--- config.mk ---
export PLATFORM = ihp-sg13g2
export DESIGN_NAME = int_ctrl
export DESIGN_NICKNAME = d
export VERILOG_FILES = /design/src/rtl/int_ctrl.sv
export SDC_FILE = /design/constraint.sdc
export NUM_CORES = 1
export LEC_CHECK = 0
export BUFFER_PORTS_ARGS = -buffer_cell sg13g2_buf_2
export CAP_MARGIN = 20
export CORE_MARGIN = 20
export CORE_UTILIZATION = 35
export DETAILED_ROUTE_END_ITERATION = 16
export GPL_ROUTABILITY_DRIVEN = 1
export PLACE_DENSITY = 0.7
export SETUP_SLACK_MARGIN = 0.15
export SLEW_MARGIN = 10
export SYNTH_ARGS = -nofsm -noshare
export SYNTH_HDL_FRONTEND = slang
export SYNTH_SLANG_ARGS = --single-unit
--- constraint.sdc ---
create_clock -name clk -period 1.2 [get_ports clk]
set_clock_uncertainty 0.15 [all_clocks]
set_input_delay 0.12 -clock clk [delete_from_list [all_inputs] [get_ports clk]]
set_output_delay 0.12 -clock clk [all_outputs]
set_load 0.02 [all_outputs]
--- src/rtl/int_ctrl.sv ---
// int_ctrl: four-line interrupt controller with input synchronisers, rising-edge
// pending latches, a per-line enable mask and fixed priority (line 0 highest).
// Only one interrupt is outstanding at a time: after a request is acknowledged,
// no new request is raised until the CPU signals return-from-interrupt.
module int_ctrl #(
    parameter logic [9:0] VEC0 = 10'b1111111011,
    parameter logic [9:0] VEC1 = 10'b1111111110,
    parameter logic [9:0] VEC2 = 10'b1111111101,
    parameter logic [9:0] VEC3 = 10'b1111111100
) (
    input  logic       clk,
    input  logic       reset,
    input  logic [3:0] irq_in,
    input  logic       mask_we,
    input  logic [3:0] mask_d,
    input  logic       int_ack,
    input  logic       reti,
    output logic       int_req,
    output logic [9:0] vector,
    output logic [3:0] pending,
    output logic       in_service
);

    typedef enum logic [1:0] {
        IDLE    = 2'd0,
        REQ     = 2'd1,
        SERVICE = 2'd2
    } state_t;

    state_t     state;
    state_t     state_next;

    logic [3:0] s1;
    logic [3:0] s2;
    logic [3:0] s3;
    logic [3:0] edge_det;
    logic [3:0] mask;
    logic [3:0] active;
    logic [3:0] ack_clr;
    logic [1:0] sel;
    logic [1:0] sel_lowest;
    logic [9:0] vec_lowest;

    // Three-stage shift per line: s1/s2 resolve metastability, s3 remembers the previous level
    always_ff @(posedge clk or posedge reset) begin
        if (reset) begin
            s1 <= '0;
            s2 <= '0;
            s3 <= '0;
        end else begin
            s1 <= irq_in;
            s2 <= s1;
            s3 <= s2;
        end
    end

    // A line high at reset release still produces one event because s3 starts low
    assign edge_det = s2 & ~s3;

    // Enable mask; masked lines still latch pending but never raise a request
    always_ff @(posedge clk or posedge reset) begin
        if (reset) begin
            mask <= '0;
        end else if (mask_we) begin
            mask <= mask_d;
        end
    end

    assign active = pending & mask;

    // Fixed-priority pick of the lowest enabled pending line and its vector
    always_comb begin
        sel_lowest = 2'd3;
        if (active[0]) begin
            sel_lowest = 2'd0;
        end else if (active[1]) begin
            sel_lowest = 2'd1;
        end else if (active[2]) begin
            sel_lowest = 2'd2;
        end
        case (sel_lowest)
            2'd0:    vec_lowest = VEC0;
            2'd1:    vec_lowest = VEC1;
            2'd2:    vec_lowest = VEC2;
            default: vec_lowest = VEC3;
        endcase
    end

    // Next-state logic; the ack also produces the clear mask for the serviced line
    always_comb begin
        state_next = state;
        ack_clr    = '0;
        unique case (state)
            IDLE: begin
                if (|active) begin
                    state_next = REQ;
                end
            end
            REQ: begin
                if (int_ack) begin
                    state_next = SERVICE;
                    ack_clr    = 4'b0001 << sel;
                end
            end
            SERVICE: begin
                if (reti) begin
                    state_next = IDLE;
                end
            end
            default: begin
                state_next = IDLE;
            end
        endcase
    end

    // State register
    always_ff @(posedge clk or posedge reset) begin
        if (reset) begin
            state <= IDLE;
        end else begin
            state <= state_next;
        end
    end

    // Registered outputs; sel and vector are frozen once a request has been raised
    always_ff @(posedge clk or posedge reset) begin
        if (reset) begin
            int_req    <= 1'b0;
            in_service <= 1'b0;
            sel        <= 2'd0;
            vector     <= '0;
        end else begin
            int_req    <= (state_next == REQ);
            in_service <= (state_next == SERVICE);
            if ((state == IDLE) && (state_next == REQ)) begin
                sel    <= sel_lowest;
                vector <= vec_lowest;
            end
        end
    end

    // Pending flags; a fresh edge on the acknowledged line wins over the ack clear
    always_ff @(posedge clk or posedge reset) begin
        if (reset) begin
            pending <= '0;
        end else begin
            pending <= (pending & ~ack_clr) | edge_det;
        end
    end

endmodule

Yosys cells after proc, flatten, opt, wreduce, memory -nomap -nowiden. Index checks and enable logic that the tools add are counted.

Mux-type cells: 10. Bitwise gates (word level): 6. Equality and inequality tests: 6. Reductions and logical operators: 4. Shifts and indexed selects: 1.

Operators with widths (count): AND 4 bit (3); two-way mux 2 bit (5); one-hot mux 3 bit (3 select lines) (1); two-way mux 4 bit (2); inverter 4 bit (2); equality test 2 x 1 -> 1 bit, second input constant (3); equality test 2 bit, second input constant (3); one-hot mux 2 bit (3 select lines) (1); logical NOT 2 bit (2); bitwise OR 4 bit (1); OR reduction 4 bit (1); left shift 1 x 2 -> 4 bit, first input constant (1); logical AND 1 bit (1); two-way mux 1 bit (1).

Flip-flop bits (word level): 36. Output and inout port bits: 16.

Depth between registers and ports, before layout. Gate-level depths: netlist of run 1.

Word-level depth: 6. Mapped depth: 4. Depth with buffers taken out: 3.

Worst setup path before layout of run 1. No wires, ideal clock.

Path kind: flip-flop to flip-flop. Start: reg in_service (netlist name). End: reg sel[1]. Cell stages (with the launch flop): 5. Setup slack: 0.314 ns. Arrival: 0.614 ns. Path through: dfrbpq_1 or2_1 buf_4 o21ai_1 nor2b_1.

RTL lines: end signal: assignment (line 136) `sel <= sel_lowest;`; end: declaration (line 40) `logic [1:0] sel;`.

==> results.yml, run 1 <==
timing:
  fmax_ghz: 1.086
  setup_tns_ps: 0
  worst_pin_slew_ps: 209.2
  finalSetupViolations: 0
  final.min_clock_period_ps: 921.1
  worst_hold_slack_ps: 13.03
  hold_viol: 0
  drv_fanout: 0
  slew_headroom_pct: 91.66
  final_max_slew_viol_count: 0
  layout_setup_ws_ps: 278.9
  rsz0062_at_grt: "false"
  finalCritPeriodShare_pct: 76.75
grt:
  first_global_vias: 776
  grt_max_degree: 9
  antenna_found_initial: 0
  gr-total-overflow: 0
  grt_usage_pct: 3.700
  grt_pass1_wl_um: 5061
drt:
  first_iter_violations: 56
  drt_wl_total_um: 3268
  antenna_left: 0
  vias_per_cell: 5.591
  drc: 0
  wl_per_cell_um: 24.76
  vias: 738
  first_pass_iters: 4
cells_and_area:
  drive_gt1_share_pct: 27.27
  num-nets-final: 147
  num_antenna_cells: 0
  area_growth_pct: 25.30
  num-fill-cells: 305
pwr:
  powerDensity_nw_per_um2: 991.7
  switchingPower_w: 0.0005727
  clkPwrFrac_pct: 13.7
  p_int_w: 0.001851
  power.leakage_nw: 199.0
  switching_share_pct: 23.63
  pwr-share-comb_pct: 21.5
  seqPwrFrac_pct: 64.8
  ir_drop_v: 0.007022
synth:
  synth_comb_area_leader: "compound AO/OA/AOI/OAI gates"
  synth_xor_area_share_pct: 0
  synth_cell_type_count: 18
  yosys_warnings: 1
  synth_compound_area_share_pct: 11.80
  ys_seq_area_share_pct: 70.34
  avgSynthCellArea_sq_um: 21.43
  syn_area_sq_um: 1950
  synthesis.nets: 104
  ys_ff_latch: 28
  yosys.area_share.simple_pct: 8.653
  synthMuxAreaShare_pct: 3.722
  syn_inst: 91
floorplanning:
  row_count: 19
  die_height_um: 114.7
  initial_utilization_pct: 36.50
  die_w_um: 114.7
  design.core.area_sq_um: 5343
  die-area_sq_um: 13140
  taps: 0
  boundaryPins: 29
worst_setup_path:
  start_kind: "register"
  crit_path_end_kind: "register"
  worstPathRequired_ps: 1120
  slowest_stage: "dfrbpq_1"
  crit_chain: "or2_1 -> o21ai_1 -> nor2b_1"
  worstPathMaxFanout: 7
  crit_family: "simple AND/OR/NAND/NOR gates"
  slowest_delay_ps: 220
  critical_path_buf_inv_count: 0
  arrival_ps: 840
  criticalPathCategory: "register to register"
hold_path:
  hp-class: "primary input to register"
cts:
  cts_tree: "done"
  cts-htree-levels: 2
  cts.sinks: 28
  clk_latency_ps: 190
  clk_pin_slew_ps: 50
  cts_made_buffers: 5
  cts_root_buf: "buf_4"
  cts_buffer_depth: 2
placement:
  port_buffers: 28
  place.gp.congestion: 0.5084
  dpl.hpwl_um: 2529
  place_ws_ps: 215.9
flow_run:
  max_cap_viol_count: 0
run_status:
  status: "finished clean"
[cells in the mapped netlist]
master	instances	share of area [%]
nor2_1	2	0.74
nor2b_1	1	0.47
a21oi_1	3	1.4
nand3b_1	1	0.65
buf_4	1	0.74
and2_1	3	1.4
nand2_1	8	3.0
dfrbpq_1	28	70
nand2b_1	2	0.93
a22oi_1	8	4.5
or2_1	1	0.47
nand3_1	1	0.47
mux2_1	4	3.7
o21ai_1	10	4.7
nand4_1	1	0.56
a21o_1	2	1.3
buf_1	6	2.2
inv_1	9	2.5
[cell families (layout without fill, tap and decap cells)]
logic type / count (synthesis) / after routing
multiplexers: 4 / 4
buffers and inverters: 16 / 57
AND/OR/NAND/NOR: 20 / 20
flip-flops: 28 / 28
AO/OA/AOI/OAI: 23 / 23
[layout by cell type (no fill, tap or decap)]
| master | n |
|---|---|
| nor2b_1 | 1 |
| buf_1 | 2 |
| nand4_1 | 1 |
| inv_1 | 9 |
| dlygate4sd3_1 | 10 |
| nor2_1 | 2 |
| a21o_1 | 2 |
| nand3_1 | 1 |
| buf_8 | 1 |
| nand3b_1 | 1 |
| a21oi_1 | 3 |
| and2_1 | 3 |
| nand2_1 | 8 |
| nand2b_1 | 2 |
| dfrbpq_1 | 28 |
| or2_1 | 1 |
| o21ai_1 | 10 |
| buf_4 | 6 |
| mux2_1 | 4 |
| buf_2 | 29 |
| a22oi_1 | 8 |
[state kept, by name, summed over array words and instances (netlist names)]
name	cells
in_service	1
int_req	1
mask	4
pending	4
s1	4
s2	4
s3	4
sel	2
vector	4
[metal layers]
| metal | up-vias | share of wire [%] | GRT usage [%] | routed length, um |
|---|---|---|---|---|
| Metal1 | 407 | - | - | - |
| Metal2 | 316 | 47 | 8.774 | 1542 |
| Metal3 | 15 | 51 | 6.310 | 1669 |
| Metal4 | 0 | 1.7 | 0 | 57 |
| Metal5 | - | 0 | 0 | 0 |
[stage by stage]
step | power (W) | instance area [sq um] | util (%) | std cells
after floorplan | 0.001891 | 1950 | - | 91
after global placement | 0.002054 | 2194 | 41.05 | 116
after detailed placement | 0.002075 | 2194 | 41.05 | 116
after CTS | 0.002427 | 2429 | 45.47 | 131
after global routing | 0.002541 | 2444 | 45.74 | 132
final | 0.002424 | 2444 | 45.74 | 132
[power by group through the flow]
stage | Clock (W) | Combinational (W) | Sequential [W]
CTS | 0.000345 | 0.000512 | 0.00157
global placement | 0 | 0.000477 | 0.00158
floorplan | 0 | 0.000268 | 0.00162
detailed placement | 0 | 0.000491 | 0.00158
global route | 0.000375 | 0.000578 | 0.00159
finish | 0.000333 | 0.000522 | 0.00157
[area by class of cell]
class	instances	area [sq um]	area share [%]
Sequential cell	28	1372	56.12
Timing Repair Buffer	43	479.0	19.60
Multi-Input combinational cell	47	471.7	19.30
Clock buffer	5	72.58	2.970
Inverter	9	48.99	2.004
[what timing repair did]
item / 4_1_cts / 5_1_grt
setup buffers: 0 / 1
gates resized for setup: 0 / 0
hold buffers: 10 / 0
endpoints found under the hold margin: 10 / 0
setup endpoints to repair: 0 / 2
[worst paths after layout]
check                            from  slack [ps]  depth (start not counted)  endpoint
max reg2reg                in_service         280                          3    sel[1]
min reg2reg                     s1[3]          50                          0     s2[3]
max in group asynchronous       reset         540                          4    sel[0]
min                           mask_we          10                          2   mask[2]
max                        in_service         280                          3    sel[1]
min in group asynchronous       reset          70                          2   mask[0]
No activity file was read; power rests on OpenSTA's default activity.
==> inputs of run 2 (changes only) <==
Settings changed: PLACE_DENSITY 0.7 to 0.72.
Clock period 1.2 ns to 0.82 ns, I/O delays scaled along.
==> results.yml, run 2 (same netlist as run 1, synthesis figures left out) <==
timing:
  slew_headroom_pct: 92.41
  finalCritPeriodShare_pct: 106.0
  worst_hold_slack_ps: -99.72
  final_max_slew_viol_count: 0
  rsz0062_at_grt: "true"
  finalSetupViolations: 19
  layout_setup_ws_ps: -49.43
  fmax_ghz: 1.150
  hold_viol: 7
  setup_tns_ps: -606.8
  drv_fanout: 0
  final.min_clock_period_ps: 869.4
  worst_pin_slew_ps: 190.4
floorplanning:
  die_height_um: 114.7
  die_w_um: 114.7
  taps: 0
  boundaryPins: 29
  row_count: 19
  initial_utilization_pct: 36.50
  die-area_sq_um: 13140
  design.core.area_sq_um: 5343
worst_setup_path:
  timing.rr.start: "in_service"
  r2r_slack_ps: -50
  arrival_ps: 790
  crit_path_end_kind: "register"
  criticalPathCategory: "register to register"
  worstPathMaxFanout: 7
  worstPathRequired_ps: 740
  regToRegEndpoint: "sel[1]"
  start_kind: "register"
  r2r_cells: 3
  startpoint: "in_service"
drt:
  first_iter_violations: 72
  vias_per_cell: 5.446
  drt_wl_total_um: 3942
  first_pass_iters: 4
  wl_per_cell_um: 25.11
  vias: 855
  drc: 0
  antenna_left: 0
hold_path:
  hold_path_startpoint: "reti"
  holdPathStages: 2
  hp-class: "primary input to register"
  hold_path_end: "in_service"
pwr:
  clkPwrFrac_pct: 13.1
  seqPwrFrac_pct: 55.9
  p_int_w: 0.003168
  switchingPower_w: 0.001003
  pwr-share-comb_pct: 31.0
  switching_share_pct: 24.04
  ir_drop_v: 0.01034
  power.leakage_nw: 178.7
  powerDensity_nw_per_um2: 1445
flow_run:
  max_cap_viol_count: 0
cells_and_area:
  final_cells: 157
  num_antenna_cells: 0
  area_growth_pct: 48.00
  final_cell_mix: "buf_1 (26), buf_2 (21), dfrbpq_1 (16), buf_8 (14), dfrbpq_2 (12)"
  final_area_sq_um: 2887
  final_common_cell: "buf_1"
  drive_gt1_share_pct: 38.85
  num-nets-final: 169
cts:
  cts-htree-levels: 2
  cts_root_buf: "buf_4"
  clk_latency_ps: 200
  clk_pin_slew_ps: 50
  cts.sinks: 28
  cts_tree: "done"
  hold_buffers: 4
  cts_buffer_depth: 2
  cts_made_buffers: 5
grt:
  grt_max_degree: 9
  grt_usage_pct: 4.186
  grt_pass1_wl_um: 5781
  antenna_found_initial: 0
  gr-total-overflow: 0
  first_global_vias: 904
run_status:
  violations: "negative hold slack, negative setup slack"
  status: "finished, violations left"
placement:
  dpl.hpwl_um: 2775
  placed_area_sq_um: 2319
  dpl.cell_count: 132
  place.gp.congestion: 0.5020
  place_ws_ps: -64.44
  port_buffers: 28
[run 2: cell types whose count changed in the layout (fill, tap and decap cells not counted), moves of 2 or more]
cell | before | now
buf_8 | 1 | 14
dfrbpq_2 | 0 | 12
nand2_1 | 8 | 6
nand2_2 | 0 | 2
dlygate4sd3_1 | 10 | 4
dfrbpq_1 | 28 | 16
buf_16 | 0 | 2
buf_2 | 29 | 21
buf_1 | 2 | 26
[run 2: metrics by stage]
stage	util, %	total power [W]
6_report	54.02	0.004171
5_1_grt	54.02	0.004343
4_1_cts	50.80	0.004085
3_5_place_dp	43.40	0.003135
3_3_place_gp	43.40	0.003108
2_1_floorplan	-	0.002788
[run 2: metal layers]
layer / vias to the layer above / routed length (um) / GRT usage [%] / part of all wire, %
Metal4: 0 / 47 / 0 / 1.2
Metal2: 383 / 2100 / 10.31 / 53
Metal1: 458 / - / - / -
Metal3: 14 / 1793 / 6.848 / 45
Metal5: - / 0 / 0 / 0
[run 2: worst max-delay path by stage]
stage,end,depth (start not counted)
floorplan,sel[1],4
global placement,vector[8],3
detailed placement,vector[8],3
CTS,sel[1],3
global route,pending[3],4
finish,sel[1],3
[run 2: power by group through the flow]
| stage | sequential [W] | clock, W | combinational, W |
|---|---|---|---|
| global route | 0.00235 | 0.000611 | 0.00139 |
| floorplan | 0.00239 | 0 | 0.000395 |
| global placement | 0.00229 | 0 | 0.000815 |
| detailed placement | 0.00230 | 0 | 0.000833 |
| CTS | 0.00231 | 0.000569 | 0.00121 |
| finish | 0.00233 | 0.000546 | 0.00129 |
[run 2: timing repair]
item                                    in CTS  in global routing
pin swaps                                    8                  5
endpoints found under the setup margin      28                 31
hold endpoints to repair                    11                  7
resized for setup                           18                 17
setup buffers                                8                  5
[run 2: final cells by class]
class                      instances  area (sq um)
fill                             289          2457
sequential                        28          1393
timing repair buffer              65         858.2
multi-input combinational         47         489.9
clock buffer                       8         94.35
inverter                           9         50.80
[run 2: worst max-delay path, stage by stage, from the launching register on]
cell	delay (ps)
dfrbpq_2	200
or2_2	180
o21ai_1	90
nor2b_1	120
==> inputs of run 3 (changes only) <==
Settings changed: SKIP_CTS_REPAIR_TIMING set to 1.
==> results.yml, run 3 (same netlist as run 1, synthesis figures left out) <==
run_status:
  status: "finished, violations left"
  violations: "negative hold slack, negative setup slack"
worst_setup_path:
  critical_path_buf_inv_count: 0
  slowest_delay_ps: 210
  start_kind: "register"
  worstPathRequired_ps: 750
  slowest_stage: "dfrbpq_2"
  crit_path_end_kind: "register"
  crit_chain: "or2_2 -> o21ai_1 -> nor2b_1"
  worstPathMaxFanout: 7
  crit_family: "simple AND/OR/NAND/NOR gates"
  arrival_ps: 800
  criticalPathCategory: "register to register"
timing:
  rsz0062_at_grt: "true"
  final_max_slew_viol_count: 0
  fmax_ghz: 1.149
  drv_fanout: 0
  worst_pin_slew_ps: 194.2
  setup_tns_ps: -388.6
  final.min_clock_period_ps: 870.6
  layout_setup_ws_ps: -50.58
  slew_headroom_pct: 92.26
  hold_viol: 7
  finalSetupViolations: 18
  worst_hold_slack_ps: -106.3
  finalCritPeriodShare_pct: 106.2
drt:
  wl_per_cell_um: 25.11
  antenna_left: 0
  drt_wl_total_um: 3892
  drc: 0
  vias_per_cell: 5.581
  first_iter_violations: 82
  vias: 865
  first_pass_iters: 4
cells_and_area:
  final_cell_mix: "buf_1 (23), buf_8 (19), buf_2 (18), dfrbpq_1 (16), dfrbpq_2 (12)"
  drive_gt1_share_pct: 41.29
  final_cells: 155
  area_growth_pct: 49.67
  num-fill-cells: 285
  num-nets-final: 167
  final_area_sq_um: 2919
  final_common_cell: "buf_1"
  num_antenna_cells: 0
grt:
  grt_pass1_wl_um: 5486
  gr-total-overflow: 0
  first_global_vias: 871
  antenna_found_initial: 0
  grt_usage_pct: 3.984
  grt_max_degree: 9
placement:
  port_buffers: 28
  dpl.hpwl_um: 2775
  place.gp.congestion: 0.5020
  dpl.cell_count: 132
  place_ws_ps: -64.44
  placed_area_sq_um: 2319
cts:
  cts_buffer_depth: 2
  clk_pin_slew_ps: 50
  cts_made_buffers: 5
  cts_root_buf: "buf_4"
  cts.sinks: 28
  clk_latency_ps: 200
  cts-htree-levels: 2
  cts_tree: "done"
floorplanning:
  initial_utilization_pct: 36.50
  die_w_um: 114.7
  die_height_um: 114.7
  taps: 0
  design.core.area_sq_um: 5343
  boundaryPins: 29
  row_count: 19
  die-area_sq_um: 13140
pwr:
  powerDensity_nw_per_um2: 1471
  p_int_w: 0.003264
  pwr-share-comb_pct: 32.8
  switchingPower_w: 0.001032
  power.leakage_nw: 178.3
  ir_drop_v: 0.01010
  clkPwrFrac_pct: 12.7
  switching_share_pct: 24.02
  seqPwrFrac_pct: 54.5
flow_run:
  max_cap_viol_count: 0
hold_path:
  hp-class: "primary input to register"
run 3: cell count changes in the layout (fill, tap and decap cells not counted):
cell / change
inv_1: -1
buf_16: -1
buf_8: +5
nand2_2: +1
buf_2: -3
nand2_1: -1
inv_4: +1
buf_1: -3
run 3: power groups by stage:
stage,sequential [W],combinational [W],clock [W]
after floorplan,0.00239,0.000395,0
after global placement,0.00229,0.000815,0
after detailed placement,0.00230,0.000833,0
after CTS,0.00228,0.000838,0.000569
after global routing,0.00235,0.00150,0.000613
final,0.00234,0.00141,0.000548
run 3: metrics by stage:
step | total power, W | util (%) | hold WS, ps
after floorplan | 0.002788 | - | -35.77
after global placement | 0.003108 | 43.40 | 22.80
after detailed placement | 0.003135 | 43.40 | 23.71
after CTS | 0.003689 | 45.16 | -186.4
after global routing | 0.004466 | 54.64 | -106.4
final | 0.004295 | 54.64 | -106.3
run 3: final cells by class:
cell class              instances  area (sq um)  share of cell area [%]
flip-flops and latches         28          1393                   47.73
clock buffers                   8         94.35                   3.232
repair buffers                 63         881.8                   30.21
inverters                       9         56.25                   1.927
multi-input cells              47         493.5                   16.90
run 3: path summary, 6_finish.rpt:
path                          from         end  slack, ps  cells after the start
hold reg to reg              s1[0]       s2[0]         40                      0
hold / removal                reti  in_service       -110                      2
min in group asynchronous    reset       s1[2]        -20                      2
setup / recovery           int_req      sel[1]        -50                      3
setup reg to reg           int_req      sel[1]        -50                      3
max in group asynchronous    reset       s3[0]        320                      3
run 3: routing by layer:
layer	part of all wire (%)	wire length (um)	global-route usage, %
Metal5	0	0	0
Metal4	2.4	94	0
Metal3	46	1780	6.904
Metal2	52	2017	9.299
run 3: worst register-to-register path, delay by kind of cell (launching register included):
kind             cells  stage delay, ps
AND/OR/NAND/NOR      2             300
flip-flops           1             210
AO/OA/AOI/OAI        1              90
